==> config.mk <==
export PLATFORM = asap7
export DESIGN_NAME = onehot_decoder_seq_flat
export DESIGN_NICKNAME = d
export VERILOG_FILES = /design/src/rtl/decoder_pkg.sv /design/src/rtl/onehot_decoder_seq_if.sv /design/src/rtl/dwell_timer.sv /design/src/rtl/onehot_decoder_seq.sv /design/src/flat_wrapper.sv
export SDC_FILE = /design/constraint.sdc
export NUM_CORES = 1
export LEC_CHECK = 0
export BUFFER_PORTS_ARGS = -buffer_cell BUFx4_ASAP7_75t_R
export CAP_MARGIN = 10
export CORE_ASPECT_RATIO = 1.75
export CORE_MARGIN = 1
export CORE_UTILIZATION = 50
export CORNER = WC
export DETAILED_ROUTE_END_ITERATION = 16
export HOLD_SLACK_MARGIN = 10.0
export PLACE_DENSITY = 0.71
export REMOVE_ABC_BUFFERS = 1
export SYNTH_ARGS = -nofsm -noshare
export SYNTH_HDL_FRONTEND = slang
export SYNTH_HIERARCHICAL = 1
export SYNTH_MINIMUM_KEEP_SIZE = 0
export SYNTH_SLANG_ARGS = --single-unit
export TNS_END_PERCENT = 10
==> constraint.sdc <==
# times in ps, capacitances in fF
create_clock -name clk -period 1480 [get_ports clk]
set_clock_uncertainty 5 [all_clocks]
set_input_delay 222 -clock clk [delete_from_list [all_inputs] [get_ports clk]]
set_output_delay 222 -clock clk [all_outputs]
set_load 5 [all_outputs]
==> src/rtl/decoder_pkg.sv <==
// Shared mode encodings and one-hot helper for the sequential one-hot decoder.
package decoder_pkg;

  typedef enum logic [1:0] {
    MODE_DEC  = 2'b00,
    MODE_UP   = 2'b01,
    MODE_DN   = 2'b10,
    MODE_HOLD = 2'b11
  } mode_e;

  // Widest select supported by onehot(); callers truncate to their own OUT_W.
  localparam int MAX_SEL_W  = 6;
  localparam int ONEHOT_MAX = 2 ** MAX_SEL_W;

  function automatic logic [ONEHOT_MAX-1:0] onehot(input logic [MAX_SEL_W-1:0] idx);
    logic [ONEHOT_MAX-1:0] r;
    r      = '0;
    r[idx] = 1'b1;
    return r;
  endfunction

endpackage

==> src/rtl/onehot_decoder_seq_if.sv <==
// Control, select and one-hot output bundle of the sequential one-hot decoder.
interface onehot_decoder_seq_if
  import decoder_pkg::*;
#(
  parameter int SEL_W   = 2,
  parameter int DWELL_W = 4
);
  localparam int OUT_W = 2 ** SEL_W;

  logic [1:0]         mode;
  logic               en;
  logic               in_valid;
  logic               in_ready;
  logic [SEL_W-1:0]   I;
  logic [DWELL_W-1:0] dwell;
  logic [OUT_W-1:0]   D;
  logic [SEL_W-1:0]   idx;
  logic               out_valid;
  logic               wrap;

  modport master (
    output mode, en, in_valid, I, dwell,
    input  in_ready, D, idx, out_valid, wrap
  );

  modport slave (
    input  mode, en, in_valid, I, dwell,
    output in_ready, D, idx, out_valid, wrap
  );

endinterface

==> src/rtl/dwell_timer.sv <==
// Dwell counter: counts while run is high and pulses tc when count equals dwell.
module dwell_timer #(
  parameter int DWELL_W = 4
) (
  input  logic               clk,
  input  logic               rst,
  input  logic               restart,
  input  logic               run,
  input  logic [DWELL_W-1:0] dwell,
  output logic               tc
);

  logic [DWELL_W-1:0] count_q;
  logic [DWELL_W-1:0] base;

  // A restart makes this cycle's compare behave as if the count were already 0.
  assign base = restart ? '0 : count_q;
  assign tc   = run & (base == dwell);

  always_ff @(posedge clk) begin
    // NOTE: non-blocking assignments keep every register updating from pre-edge values.
    if (rst) begin
      count_q <= '0;
    end else if (run) begin
      count_q <= tc ? '0 : base + DWELL_W'(1);
    end else if (restart) begin
      count_q <= '0;
    end
  end

endmodule

==> src/rtl/onehot_decoder_seq.sv <==
// Registered binary-to-one-hot decoder with valid/ready load, output enable
// and up/down auto-scan at a programmable dwell rate.
module onehot_decoder_seq
  import decoder_pkg::*;
#(
  parameter int SEL_W   = 2,
  parameter int DWELL_W = 4
) (
  input  logic                 clk,
  input  logic                 rst,
  onehot_decoder_seq_if.slave  bus
);

  localparam int OUT_W = 2 ** SEL_W;

  mode_e            mode;
  mode_e            mode_q;
  logic [SEL_W-1:0] idx_q, idx_d;
  logic [OUT_W-1:0] d_q, d_d;
  logic             ov_q, ov_d;
  logic             wrap_q, wrap_d;
  logic             vld_q, vld_d;
  logic             scanning;
  logic             restart;
  logic             tc;

  assign mode = mode_e'(bus.mode);

  assign scanning = bus.en & ((mode == MODE_UP) | (mode == MODE_DN));
  // mode_q only tracks enabled cycles, so a mode change made while disabled
  // still clears the counter once the block is re-enabled.
  assign restart  = bus.en & ((mode != mode_q) | (mode == MODE_DEC));

  dwell_timer #(.DWELL_W(DWELL_W)) u_timer (
    .clk     (clk),
    .rst     (rst),
    .restart (restart),
    .run     (scanning),
    .dwell   (bus.dwell),
    .tc      (tc)
  );

  assign bus.in_ready = (mode == MODE_DEC) & bus.en;

  always_comb begin
    // NOTE: every output of this block gets a default first so no latch is inferred.
    idx_d  = idx_q;
    vld_d  = vld_q;
    wrap_d = 1'b0;
    d_d    = '0;
    ov_d   = 1'b0;
    if (bus.en) begin
      case (mode)
        MODE_DEC: begin
          if (bus.in_valid) begin
            idx_d = bus.I;
            vld_d = 1'b1;
          end
        end
        MODE_UP: begin
          vld_d = 1'b1;
          if (tc) begin
            idx_d  = idx_q + SEL_W'(1);
            wrap_d = (idx_q == {SEL_W{1'b1}});
          end
        end
        MODE_DN: begin
          vld_d = 1'b1;
          if (tc) begin
            idx_d  = idx_q - SEL_W'(1);
            wrap_d = (idx_q == '0);
          end
        end
        default: ;
      endcase
      // vld_q remembers that idx holds a real value, so D comes back after en returns.
      d_d  = vld_d ? OUT_W'(onehot(MAX_SEL_W'(idx_d))) : '0;
      ov_d = vld_d;
    end
  end

  always_ff @(posedge clk) begin
    if (rst) begin
      mode_q <= MODE_DEC;
      idx_q  <= '0;
      d_q    <= '0;
      ov_q   <= 1'b0;
      wrap_q <= 1'b0;
      vld_q  <= 1'b0;
    end else begin
      if (bus.en) mode_q <= mode;
      idx_q  <= idx_d;
      d_q    <= d_d;
      ov_q   <= ov_d;
      wrap_q <= wrap_d;
      vld_q  <= vld_d;
    end
  end

  assign bus.D         = d_q;
  assign bus.idx       = idx_q;
  assign bus.out_valid = ov_q;
  assign bus.wrap      = wrap_q;

endmodule

==> src/flat_wrapper.sv <==
// flat-port wrapper written by rule: the top's interface ports become plain ports
module onehot_decoder_seq_flat import decoder_pkg::*;
#(
  parameter int SEL_W   = 2,
  parameter int DWELL_W = 4
)
  (clk, rst, bus_mode, bus_en, bus_in_valid, bus_I, bus_dwell, bus_in_ready, bus_D, bus_idx, bus_out_valid, bus_wrap);
  onehot_decoder_seq_if #(.SEL_W(SEL_W), .DWELL_W(DWELL_W)) bus_i ();
  input  logic clk;
  input  logic rst;
  input wire logic [$bits(bus_i.mode)-1:0] bus_mode;
  input wire logic [$bits(bus_i.en)-1:0] bus_en;
  input wire logic [$bits(bus_i.in_valid)-1:0] bus_in_valid;
  input wire logic [$bits(bus_i.I)-1:0] bus_I;
  input wire logic [$bits(bus_i.dwell)-1:0] bus_dwell;
  output wire logic [$bits(bus_i.in_ready)-1:0] bus_in_ready;
  output wire logic [$bits(bus_i.D)-1:0] bus_D;
  output wire logic [$bits(bus_i.idx)-1:0] bus_idx;
  output wire logic [$bits(bus_i.out_valid)-1:0] bus_out_valid;
  output wire logic [$bits(bus_i.wrap)-1:0] bus_wrap;
  assign bus_i.mode = bus_mode;
  assign bus_i.en = bus_en;
  assign bus_i.in_valid = bus_in_valid;
  assign bus_i.I = bus_I;
  assign bus_i.dwell = bus_dwell;
  assign bus_in_ready = bus_i.in_ready;
  assign bus_D = bus_i.D;
  assign bus_idx = bus_i.idx;
  assign bus_out_valid = bus_i.out_valid;
  assign bus_wrap = bus_i.wrap;
  onehot_decoder_seq #(.SEL_W(SEL_W), .DWELL_W(DWELL_W)) u_core (.clk(clk), .rst(rst), .bus(bus_i));
endmodule
* Yosys cells after proc, flatten, opt, wreduce, memory -nomap -nowiden
Index checks and enable logic that the tools add are counted.
** Storage, ports and cells
- Output and inout bits :: 9
- Register bits after elaboration :: 15
- Word-level logic and storage cells :: 47
- Input bits :: 12
** Cells by class
- Muxes and demuxes :: 16
- Add/sub/neg operators :: 3
- Eq/ne operators :: 5
- Bitwise logic cells :: 8
- Order comparisons :: 2
- Reduce and logical (&&, ||, !) cells :: 6
** Operators with widths (number)
- two-way mux 4 bit :: 3
- two-way mux 2 bit :: 4
- less-than comparator 2 x 7 -> 1 bit (second input constant) :: 1
- case mux 2 bit (3 select lines) :: 1
- two-way mux 1 bit :: 5
- adder 4 x 1 -> 4 bit (second input constant) :: 1
- bitwise AND 1 bit :: 4
- equality test 2 bit (second input constant) :: 2
- equality test 4 bit :: 1
- logical NOT 2 bit :: 2
- case mux 1 bit (2 select lines) :: 2
- OR reduction 2 bit :: 2
- OR reduction 3 bit :: 1
- adder 2 x 1 -> 2 bit (second input constant) :: 1
- demux 1 bit (select 2 bit) :: 1
- equality test 2 x 1 -> 1 bit (second input constant) :: 1
- greater-or-equal comparator 2 x 1 -> 1 bit (second input constant) :: 1
- inequality test 2 bit :: 1
- NOT 1 bit :: 2
- OR 1 bit :: 2
- subtractor 2 x 1 -> 2 bit (second input constant) :: 1
- logical AND 1 bit :: 1

* Depth between registers and ports, before layout
Gate-level depths: netlist of run 1.
- Depth after elaboration :: 13
- Mapped depth :: 16
- Depth with buffers taken out :: 13

* Modules after synthesis
The synthesis of run 1 kept the hierarchy.
** By module, submodules not included
- onehot_decoder_seq :: area each 9.637 um^2, times used 1, cells an instance 77, seq. area each 3.208 um^2
- dwell_timer :: area each 4.403 um^2, times used 1, cells an instance 36, seq. area each 1.166 um^2

* Worst setup path after synthesis of run 1
Ideal clock, no wire load.
- Kind :: input-to-reg
- From :: input bus_mode[1]
- To :: register u_core.d_q[0] (netlist: u_core/bus.D[0])
- Slack :: 691.0 ps
- Cell stages on the path :: 14
- Arrival time :: 754.5 ps
- Path through :: BUFx12f XNOR2x2 OR3x1 AND3x1 BUFx6f OR4x1 AO21x1 AO21x2 INVx2 AND2x2 XNOR2x2 AO32x1 NOR2x1 AND3x1
** Between the ends
- Word-level cells in the longest chain between the ends :: 13
** RTL lines
- from (decl) :: RTL line flat_wrapper.sv:11 : input wire logic [$bits(bus_i.mode)-1:0] bus_mode;
- inequality test 2 bit or logical NOT 2 bit (tied branches) :: RTL line onehot_decoder_seq.sv:32 : assign restart = bus.en & ((mode != mode_q) | (mode == MODE_DEC));
- OR 1 bit (*) :: RTL line onehot_decoder_seq.sv:32
- bitwise AND 1 bit (*) :: RTL line onehot_decoder_seq.sv:32
- net u_core.restart :: RTL line onehot_decoder_seq.sv:24 : logic restart;
- two-way mux 4 bit (*) :: RTL line dwell_timer.sv:17 : assign base = restart ? '0 : count_q;
- equality test 4 bit (*) :: RTL line dwell_timer.sv:18 : assign tc = run & (base == dwell);
- bitwise AND 1 bit (*) :: RTL line dwell_timer.sv:18
- net u_core.tc :: RTL line onehot_decoder_seq.sv:25 : logic tc;
- two-way mux 2 bit, on equally long branches :: RTL line onehot_decoder_seq.sv:69, onehot_decoder_seq.sv:62
- case mux 2 bit (3 select lines) (*) :: RTL line onehot_decoder_seq.sv:53 : case (mode)
- two-way mux 2 bit (*) :: RTL line onehot_decoder_seq.sv:52 : if (bus.en) begin
- less-than comparator 2 x 7 -> 1 bit (implied by the code) or greater-or-equal comparator 2 x 1 -> 1 bit (tied branches) :: RTL line decoder_pkg.sv:18 : r[idx] = 1'b1;
- logical AND 1 bit (implied by the code) :: RTL line decoder_pkg.sv:18
- two-way mux 1 bit (implied by the code) :: RTL line decoder_pkg.sv:18
- demux 1 bit (select 2 bit) (*) :: RTL line decoder_pkg.sv:18
- to (signal assigned) :: RTL line onehot_decoder_seq.sv:86 : d_q <= '0;
- to (signal assigned) :: RTL line onehot_decoder_seq.sv:93 : d_q <= d_d;
- to (decl) :: RTL line onehot_decoder_seq.sv:19 : logic [OUT_W-1:0] d_q, d_d;
The timed path passes the listed nets; every way through them passes the cells marked *. The select of a mux whose other input is x is not followed.
A chain may end at the register's enable or synchronous reset.

* Worst setup path after layout of run 1
- From :: input bus_mode[1]
- To :: register u_core.d_q[1] (netlist: u_core/bus.D[1])
The elaborated chain is that of the path after synthesis.

==> results.sh, run 1 <==
export IMPL_status="finished clean"
export IMPL_swShare_pct=26.44
export IMPL_grt_usage_pct=5.602
export IMPL_numCtsBuffers=3
export IMPL_die_h_um=9.009
export IMPL_internal_power_uw=16.24
export IMPL_grt_pass1_wl_um=377
export IMPL_max_freq_ghz=1.258
export IMPL_setup_tns_ps=0
export IMPL_slowest_stage="AND3x1"
export IMPL_slew_limit_headroom_pct=62.75
export IMPL_maxCapViolCount=0
export IMPL_num_rows=25
export IMPL_worst_slack_ps=685.2
export IMPL_r2r_setup_slack_ps=794
export IMPL_netlist_area_um2=14.04
export IMPL_clockBufferDepth=2
export IMPL_ir_drop_mv=0.3425
export IMPL_initial_utilization_pct=52.77
export IMPL_reg2regPathDepth=13
export IMPL_io_pins=21
export IMPL_final_core_util_pct=63.01
export IMPL_seqPwrFrac_pct=45.9
export IMPL_ant_nets=0
export IMPL_rsz0062_at_grt="no"
export IMPL_critPathMaxStageDelay_ps=82
export IMPL_final_nets=142
export IMPL_crit_path_end_kind="flip-flop"
export IMPL_synthTopCellsByArea="DFFHQNx1, INVx1, XNOR2x2"
export IMPL_setup_viol=0
export IMPL_clk_latency_ps=64
export IMPL_portBuffers=20
export IMPL_p_total_uw=22.36
export IMPL_post_place_ws_ps=616.7
export IMPL_grt_pass1_vias=940
export IMPL_worst_pin_slew_ps=119.2
export IMPL_vias=923
export IMPL_p_sw_uw=5.912
export IMPL_routed_wl_um=221
export IMPL_crit_fanout=9
export IMPL_crit_chain="BUFx4 > XNOR2x2 > OR3x1 > AND3x1 > NOR2x2 > XOR2x1 > AO21x1 > AO21x2 > INVx2 > AND2x2 > XNOR2x2 > AO32x1 > NOR2x1 > AND3x1"
export IMPL_p_comb_share_pct=23.6
export IMPL_layout_common_cells="BUFx4, INVx1, DFFHQNx1"
export IMPL_yosys_warnings=34
export IMPL_ctsRootBufferMaster="BUFx2"
export IMPL_critical_path_class="input pin to flip-flop"
export IMPL_syn_area_per_cell_um2=0.1243
export IMPL_fin_crit_sh_pct=53.70
export IMPL_arrival_ps=832
export IMPL_layout_commonest_cell="BUFx4"
export IMPL_timing_hold_ws_ps=105.8
export IMPL_synth_cells=113
export IMPL_drv_slew=0
export IMPL_avgViaCountPerCell=5.156
export IMPL_cts_hold_buf=0
export IMPL_hold_depth=2
export IMPL_yosysTopAreaCellShare_pct=31.15
export IMPL_grt_max_degree=13
export IMPL_syn_to_final_growth_pct=19.41
export IMPL_overflow=0
export IMPL_fp_dieW_um=6.005
export IMPL_clkPwrFrac_pct=30.5
export IMPL_dp_hpwl_um=187.8
export IMPL_min_path_type="flip-flop to flip-flop"
export IMPL_cts_tree="done"
export IMPL_synth_top_cell_by_area="DFFHQNx1"
export IMPL_period_minus_slack_ps=794.8
export IMPL_first_iter_violations=26
export IMPL_drc=0
export IMPL_diodes=0
export IMPL_powerDensity_nw_per_um2=1333
export IMPL_cts_clk_slew_worst_paths_ps=42
export IMPL_drive_above_1_share_pct=42.64
export IMPL_cts_resized=0
export IMPL_hold_viol=0
export IMPL_cts_sinks=15
export IMPL_cts_setup_buffers=0
export IMPL_hold_end="u_core/mode_q[1]$_SDFFE_PP0P_"
export IMPL_core_area_um2=26.61
export IMPL_synth_cell_types=32
export IMPL_worst_r2r_startpoint="u_core/mode_q[1]$_SDFFE_PP0P_"
export IMPL_timing_rr_end="u_core/bus.D[1]$_SDFF_PP0_"
export IMPL_die_area_um2=54.10
export IMPL_wl_per_cell_um=1.235
export IMPL_ys_ff_latch=15
export IMPL_crit_path_start_kind="input pin"
export IMPL_htreeDepth=1
export IMPL_p_leak_nw=208.7
export IMPL_routabilityCongestion=0.5475
export IMPL_cp_required_ps=1517
export IMPL_yosysSeqAreaShare_pct=31.15
export IMPL_firstDrtPassIters=2
export IMPL_min_delay_start="u_core/mode_q[1]$_SDFFE_PP0P_"
-- cells in the mapped netlist --
master / count
AND2x2: 6
AND3x1: 6
AND3x2: 2
AND4x2: 2
AO21x1: 7
AO21x2: 1
AO221x1: 1
AO32x1: 3
AOI21x1: 4
BUFx12f: 2
BUFx2: 2
BUFx3: 1
BUFx6f: 3
DFFHQNx1: 15
INVx1: 19
INVx2: 2
INVx3: 1
MAJx2: 1
NAND2x1: 3
NOR2x1: 4
NOR2x2: 1
NOR3x2: 1
OA211x2: 4
OA21x2: 3
OAI21x1: 2
OR2x2: 2
OR3x1: 5
OR4x1: 2
OR4x2: 1
XNOR2x1: 1
XNOR2x2: 4
XOR2x1: 2
-- worst max-delay path: cells and delay by family --
family | cells | cell delay [ps]
buffers and inverters | 2 | 71
and+or+nand+nor | 6 | 251
AOI/OAI and AO/OA | 3 | 140
xor gates and xnor gates | 3 | 145
-- per-stage QoR --
stage	instance area, um^2	std cells
2_1_floorplan	12.85	105
6_report	16.77	179
3_3_place_gp	16.34	175
4_1_cts	16.77	179
5_1_grt	16.77	179
3_5_place_dp	16.34	175
-- sequential cells by signal, indices dropped and copies added, names as in the netlist --
signal and flops:
u_core/bus.D 4, u_core/bus.idx 2, u_core/bus.out_valid 1, u_core/bus.wrap 1, u_core/mode_q 2, u_core/u_timer/count_q 4, u_core/vld_q 1
-- cell families (layout without fill, tap and decap cells) --
kind of cell               count (synthesis)  in the layout  synth area share [%]
and+or+nand+nor                           35             35                 24.71
AOI/OAI and AO/OA                         25             25                 19.11
adders and majority gates                  1              1                0.9346
buffers and inverters                     30             46                 15.78
DFF                                       15             15                 31.15
xor gates and xnor gates                   7              7                 8.307
-- worst max-delay path by stage --
stage | startpoint | endpoint | cells past startpoint
3_5_place_dp | bus_mode[1] | u_core/bus.D[1]$_SDFF_PP0_ | 14
2_1_floorplan | bus_mode[1] | u_core/bus.D[0]$_SDFF_PP0_ | 13
5_1_grt | bus_mode[1] | u_core/bus.D[0]$_SDFF_PP0_ | 14
3_3_place_gp | bus_mode[1] | u_core/bus.D[0]$_SDFF_PP0_ | 14
4_1_cts | bus_mode[1] | u_core/bus.D[1]$_SDFF_PP0_ | 14
6_report | bus_mode[1] | u_core/bus.D[1]$_SDFF_PP0_ | 14
-- power by group through the flow --
stage	Combinational [mW]	Sequential, mW	Clock (mW)
after floorplan	0.00349	0.0106	0
after global placement	0.00523	0.0106	0
after detailed placement	0.00527	0.0106	0
after CTS	0.00528	0.0103	0.00692
after global routing	0.00550	0.0103	0.00714
final	0.00527	0.0103	0.00683
-- layout make-up --
type / count / area [um^2]
multi-input combinational: 68 / 7.450
fill: 148 / 9.842
tap: 50 / 1.458
sequential: 15 / 4.374
timing repair buffer: 20 / 2.041
clock buffer: 4 / 0.4228
inverter: 22 / 1.021
-- per-layer routing --
| metal | vias up | wire [um] | track usage (%) |
|---|---|---|---|
| M1 | 395 | - | - |
| M3 | 49 | 117 | 12.12 |
| M7 | - | 0 | 0 |
| M5 | 0 | 18 | 4.077 |
| M4 | 18 | 18 | 2.088 |
| M2 | 461 | 67 | 8.939 |
| M6 | 0 | 0 | 0 |
Note: power is estimated with default switching activity, not from simulation.
==> inputs of run 2 (changes only) <==
--- a/config.mk
+++ b/config.mk
@@ -9,11 +9,11 @@
 export CAP_MARGIN = 10
 export CORE_ASPECT_RATIO = 1.75
 export CORE_MARGIN = 1
-export CORE_UTILIZATION = 50
+export CORE_UTILIZATION = 49
 export CORNER = WC
 export DETAILED_ROUTE_END_ITERATION = 16
 export HOLD_SLACK_MARGIN = 10.0
-export PLACE_DENSITY = 0.71
+export PLACE_DENSITY = 0.73
 export REMOVE_ABC_BUFFERS = 1
 export SYNTH_ARGS = -nofsm -noshare
 export SYNTH_HDL_FRONTEND = slang
==> constraint.sdc (replaced) <==
# times in ps, capacitances in fF
create_clock -name clk -period 670 [get_ports clk]
set_clock_uncertainty 5 [all_clocks]
set_input_delay 100.5 -clock clk [delete_from_list [all_inputs] [get_ports clk]]
set_output_delay 100.5 -clock clk [all_outputs]
set_load 5 [all_outputs]
==> results.sh, run 2 (synthesis results as in run 1) <==
export IMPL_numCtsBuffers=3
export IMPL_slowest_stage="DFFHQNx1"
export IMPL_cts_resized=0
export IMPL_layout_commonest_cell="BUFx4"
export IMPL_rsz0062_at_grt="no"
export IMPL_overflow=0
export IMPL_ir_drop_mv=0.8539
export IMPL_initial_utilization_pct=52.06
export IMPL_grt_pass1_vias=1036
export IMPL_critPathTopFamily="simple AND/OR/NAND/NOR gates"
export IMPL_grt_pass1_wl_um=406
export IMPL_critPathBufInv=2
export IMPL_portBuffers=20
export IMPL_cts_clk_slew_worst_paths_ps=40
export IMPL_die_h_um=9.081
export IMPL_first_iter_violations=21
export IMPL_internal_power_uw=32.83
export IMPL_cts_tree="done"
export IMPL_seqPwrFrac_pct=49.1
export IMPL_crit_path_end_kind="flip-flop"
export IMPL_dp_hpwl_um=215.7
export IMPL_grt_max_degree=9
export IMPL_grt_usage_pct=6.027
export IMPL_cts_setup_buffers=0
export IMPL_ctsRootBufferMaster="BUFx2"
export IMPL_slew_limit_headroom_pct=71.51
export IMPL_routed_wl_um=246
export IMPL_fin_crit_sh_pct=96.67
export IMPL_critical_path_class="flip-flop to flip-flop"
export IMPL_dr_wl_m3_um=145
export IMPL_diodes=0
export IMPL_final_nets=152
export IMPL_maxCapViolCount=0
export IMPL_route_m4_wl_um=14
export IMPL_swShare_pct=28.31
export IMPL_drive_above_1_share_pct=47.48
export IMPL_p_sw_uw=13.05
export IMPL_fp_dieW_um=6.046
export IMPL_ant_nets=0
export IMPL_drc=0
export IMPL_max_freq_ghz=1.544
export IMPL_cts_hold_buf=0
export IMPL_post_place_ws_ps=-31.97
export IMPL_htreeDepth=1
export IMPL_cts_sinks=15
export IMPL_period_minus_slack_ps=647.7
export IMPL_clockBufferDepth=2
export IMPL_arrival_ps=686
export IMPL_critPathMaxStageDelay_ps=96
export IMPL_nFillCells=145
export IMPL_core_area_um2=26.97
export IMPL_io_pins=21
export IMPL_clk_latency_ps=62
export IMPL_hold_viol=0
export IMPL_status="finished clean"
export IMPL_powerDensity_nw_per_um2=2650
export IMPL_p_comb_share_pct=27.0
export IMPL_num_rows=25
export IMPL_wl_per_cell_um=1.302
export IMPL_crit_fanout=6
export IMPL_crit_path_start_kind="flip-flop"
export IMPL_crit_chain="XNOR2x2 > OR3x1 > AND3x2 > BUFx2 > OR4x2 > AO21x2 > INVx2 > AND2x2 > XNOR2x2 > AO32x1 > NOR2x1 > AND3x1"
export IMPL_die_area_um2=54.90
export IMPL_setup_viol=0
export IMPL_worst_slack_ps=22.29
export IMPL_syn_to_final_growth_pct=23.88
export IMPL_routabilityCongestion=0.5255
export IMPL_firstDrtPassIters=2
export IMPL_drv_slew=0
export IMPL_clkPwrFrac_pct=23.9
export IMPL_p_leak_nw=217.4
export IMPL_cp_required_ps=708
export IMPL_min_path_type="input pin to flip-flop"
export IMPL_layout_common_cells="BUFx4, INVx1, DFFHQNx1"
export IMPL_final_core_util_pct=64.49
export IMPL_vias=1001
export IMPL_worst_pin_slew_ps=91.15
export IMPL_cpMostUsedCell="XNOR2x2"
export IMPL_avgViaCountPerCell=5.296
export IMPL_wl_m2_um=72
==> run 2: cell count changes in the layout (fill, tap and decap cells not counted), sizes merged <==
cell,before,now
BUF,24,34
==> run 2: stage by stage <==
step / total power, mW / cell area (um^2) / hold WS (ps) / cells / TNS [ps]
2_1_floorplan: 0.03094 / 12.85 / 89.55 / 105 / 0
3_3_place_gp: 0.03572 / 17.09 / 104.6 / 185 / -62.78
3_5_place_dp: 0.03589 / 17.09 / 105.7 / 185 / -89.21
4_1_cts: 0.04622 / 17.38 / 54.40 / 189 / 0
5_1_grt: 0.04743 / 17.39 / 52.10 / 189 / 0
6_report: 0.04610 / 17.39 / 55.47 / 189 / 0
==> run 2: final cells by class <==
cell class	instances	area, um^2	area share (%)
Clock buffer	4	0.2916	1.676
Inverter	22	1.021	5.868
Multi-Input combinational cell	68	7.465	42.92
Sequential cell	15	4.374	25.15
Tap cell	50	1.458	8.382
Timing Repair Buffer	30	2.785	16.01
==> run 2: worst paths after layout <==
check / from / endpoint / slack (ps) / cells past startpoint
min reg2reg: u_core/mode_q[1]$_SDFFE_PP0P_ / u_core/mode_q[1]$_SDFFE_PP0P_ / 104 / 2
max: u_core/mode_q[1]$_SDFFE_PP0P_ / u_core/bus.D[1]$_SDFF_PP0_ / 22 / 12
min: bus_en / u_core/bus.idx[1]$_SDFFE_PP0P_ / 55 / 2
max reg2reg: u_core/mode_q[1]$_SDFFE_PP0P_ / u_core/bus.D[1]$_SDFF_PP0_ / 22 / 12
==> run 2: power by group through the flow <==
stage	Combinational (mW)	Clock [mW]	Sequential, mW
floorplan	0.00758	0	0.0234
global placement	0.0123	0	0.0234
detailed placement	0.0124	0	0.0235
CTS	0.0124	0.0111	0.0226
global route	0.0130	0.0118	0.0227
finish	0.0125	0.0110	0.0226
==> run 2: metal layers <==
layer / global-route usage, % / share of wire (%) / vias up
M1: - / - / 417
M2: 9.033 / 29 / 517
M3: 14.83 / 59 / 52
M4: 1.754 / 5.7 / 15
M5: 3.083 / 5.7 / 0
M6: 0 / 0 / 0
M7: 0 / 0 / -
==> inputs of run 3 (changes only) <==
--- a/config.mk
+++ b/config.mk
@@ -7,13 +7,12 @@
 export LEC_CHECK = 0
 export BUFFER_PORTS_ARGS = -buffer_cell BUFx4_ASAP7_75t_R
 export CAP_MARGIN = 10
-export CORE_ASPECT_RATIO = 1.75
 export CORE_MARGIN = 1
-export CORE_UTILIZATION = 49
+export CORE_UTILIZATION = 25
 export CORNER = WC
 export DETAILED_ROUTE_END_ITERATION = 16
 export HOLD_SLACK_MARGIN = 10.0
-export PLACE_DENSITY = 0.73
+export PLACE_DENSITY = 0.43
 export REMOVE_ABC_BUFFERS = 1
 export SYNTH_ARGS = -nofsm -noshare
 export SYNTH_HDL_FRONTEND = slang
==> results.sh, run 3 (synthesis results as in run 1) <==
export IMPL_io_pins=21
export IMPL_worst_pin_slew_ps=86.52
export IMPL_clockBufferDepth=2
export IMPL_wl_per_cell_um=1.297
export IMPL_routed_wl_um=253
export IMPL_route_m4_wl_um=8
export IMPL_core_area_um2=54.33
export IMPL_p_sw_uw=13.90
export IMPL_wl_m2_um=100
export IMPL_rsz0062_at_grt="no"
export IMPL_nFillCells=269
export IMPL_period_minus_slack_ps=636.1
export IMPL_cts_tree="done"
export IMPL_avgViaCountPerCell=5.144
export IMPL_seqPwrFrac_pct=44.4
export IMPL_r2r_setup_slack_ps=34
export IMPL_min_path_type="input pin to flip-flop"
export IMPL_dr_wl_m3_um=130
export IMPL_initial_utilization_pct=25.85
export IMPL_layout_commonest_cell="BUFx4"
export IMPL_ctsRootBufferMaster="BUFx2"
export IMPL_min_delay_start="bus_en"
export IMPL_setup_tns_ps=0
export IMPL_grt_busiest_layer="M3"
export IMPL_clkPwrFrac_pct=30.8
export IMPL_grt_use_m4_pct=0.6431
export IMPL_setup_viol=0
export IMPL_dp_cells=190
export IMPL_overflow=0
export IMPL_swShare_pct=27.34
export IMPL_fp_dieW_um=9.494
export IMPL_internal_power_uw=36.71
export IMPL_final_nets=154
export IMPL_crit_path_end_kind="flip-flop"
export IMPL_cts_sinks=15
export IMPL_p_total_uw=50.83
export IMPL_timing_rr_end="u_core/bus.D[0]$_SDFF_PP0_"
export IMPL_powerDensity_nw_per_um2=2860
export IMPL_cts_clk_slew_worst_paths_ps=47
export IMPL_hold_depth=2
export IMPL_first_iter_violations=14
export IMPL_firstDrtPassIters=2
export IMPL_post_place_ws_ps=-25.94
export IMPL_die_h_um=9.494
export IMPL_maxCapViolCount=0
export IMPL_vias=1003
export IMPL_grt_usage_pct=3.663
export IMPL_grt_max_degree=13
export IMPL_htreeDepth=1
export IMPL_slew_limit_headroom_pct=72.96
export IMPL_drv_slew=0
export IMPL_crit_path_start_kind="flip-flop"
export IMPL_status="finished clean"
export IMPL_fin_crit_sh_pct=94.94
export IMPL_portBuffers=20
export IMPL_worst_r2r_startpoint="u_core/mode_q[1]$_SDFFE_PP0P_"
export IMPL_dp_hpwl_um=212.2
export IMPL_grt_pass1_vias=979
export IMPL_grt_use_m2_pct=7.248
export IMPL_num_rows=27
export IMPL_reg2regPathDepth=12
export IMPL_clk_latency_ps=65
export IMPL_hold_viol=0
export IMPL_drc=0
export IMPL_timing_hold_ws_ps=63.71
export IMPL_crit_fanout=6
export IMPL_routabilityCongestion=0.4990
export IMPL_drive_above_1_share_pct=48.23
export IMPL_grt_pass1_wl_um=413
export IMPL_instances_no_fill=195
export IMPL_worst_slack_ps=33.88
export IMPL_grt_use_m3_pct=7.733
export IMPL_numCtsBuffers=3
export IMPL_ant_nets=0
export IMPL_cp_required_ps=716
export IMPL_die_area_um2=90.14
export IMPL_layout_common_cells="BUFx4, INVx1, BUFx2, DFFHQNx1, AO21x1"
export IMPL_p_leak_nw=223.2
export IMPL_hold_end="u_core/mode_q[1]$_SDFFE_PP0P_"
export IMPL_diodes=0
export IMPL_max_freq_ghz=1.572
export IMPL_arrival_ps=682
export IMPL_syn_to_final_growth_pct=26.58
export IMPL_p_comb_share_pct=24.8
export IMPL_ir_drop_mv=0.6717
export IMPL_critical_path_class="flip-flop to flip-flop"
[run 3: worst max-delay path, cell delays in order, from the launching register on]
cell and delay [ps]:
DFFHQNx1 97, XNOR2x2 60, OR3x1 44, AND3x2 40
BUFx2 42, OR4x2 67, AO21x2 43, INVx2 18
AND2x2 34, XNOR2x2 52, AO32x1 51, NOR2x1 26
AND3x1 40
[run 3: through the flow]
step / utilization, % / instance area, um^2
after floorplan: - / 12.85
after global placement: 31.78 / 17.26
after detailed placement: 31.78 / 17.26
after CTS: 32.56 / 17.69
after global routing: 32.72 / 17.77
final: 32.72 / 17.77
[run 3: power by group through the flow]
| stage | clock [mW] | combinational [mW] | sequential, mW |
|---|---|---|---|
| 2_1_floorplan | 0 | 0.00758 | 0.0234 |
| 3_3_place_gp | 0 | 0.0125 | 0.0235 |
| 3_5_place_dp | 0 | 0.0125 | 0.0234 |
| 4_1_cts | 0.0160 | 0.0125 | 0.0226 |
| 5_1_grt | 0.0165 | 0.0132 | 0.0226 |
| 6_report | 0.0157 | 0.0126 | 0.0226 |
[run 3: repair_timing]
action	in CTS	in global routing
endpoints found under the hold margin	0	0
gates resized for setup	0	1
endpoints found under the setup margin	0	2
setup buffers	0	1
hold buffers	0	0
[run 3: final cells by class]
type | count | area (um^2) | share of cell area (%)
Tap cell | 54 | 1.575 | 8.860
Sequential cell | 15 | 4.374 | 24.61
Inverter | 22 | 1.021 | 5.742
Multi-Input combinational cell | 68 | 7.465 | 42.00
Clock buffer | 4 | 0.4228 | 2.379
Timing Repair Buffer | 32 | 2.916 | 16.41
[run 3: worst max path at each step]
| stage | from | to | slack [ps] | cells past startpoint |
|---|---|---|---|---|
| final | u_core/mode_q[1]$_SDFFE_PP0P_ | u_core/bus.D[0]$_SDFF_PP0_ | 34 | 12 |
| after global routing | u_core/mode_q[1]$_SDFFE_PP0P_ | u_core/bus.D[1]$_SDFF_PP0_ | 18 | 12 |
| after CTS | u_core/mode_q[1]$_SDFFE_PP0P_ | u_core/bus.D[1]$_SDFF_PP0_ | 16 | 12 |
| after detailed placement | bus_mode[1] | u_core/bus.D[1]$_SDFF_PP0_ | -26 | 13 |
| after global placement | bus_mode[1] | u_core/bus.D[1]$_SDFF_PP0_ | -21 | 13 |
| after floorplan | bus_mode[1] | u_core/bus.D[0]$_SDFF_PP0_ | 13 | 13 |
[run 3: per-layer routing]
layer	part of all wire, %	vias up
M1	-	421
M2	40	522
M3	51	39
M4	3.2	21
M5	5.5	0
M6	0	0
M7	0	-
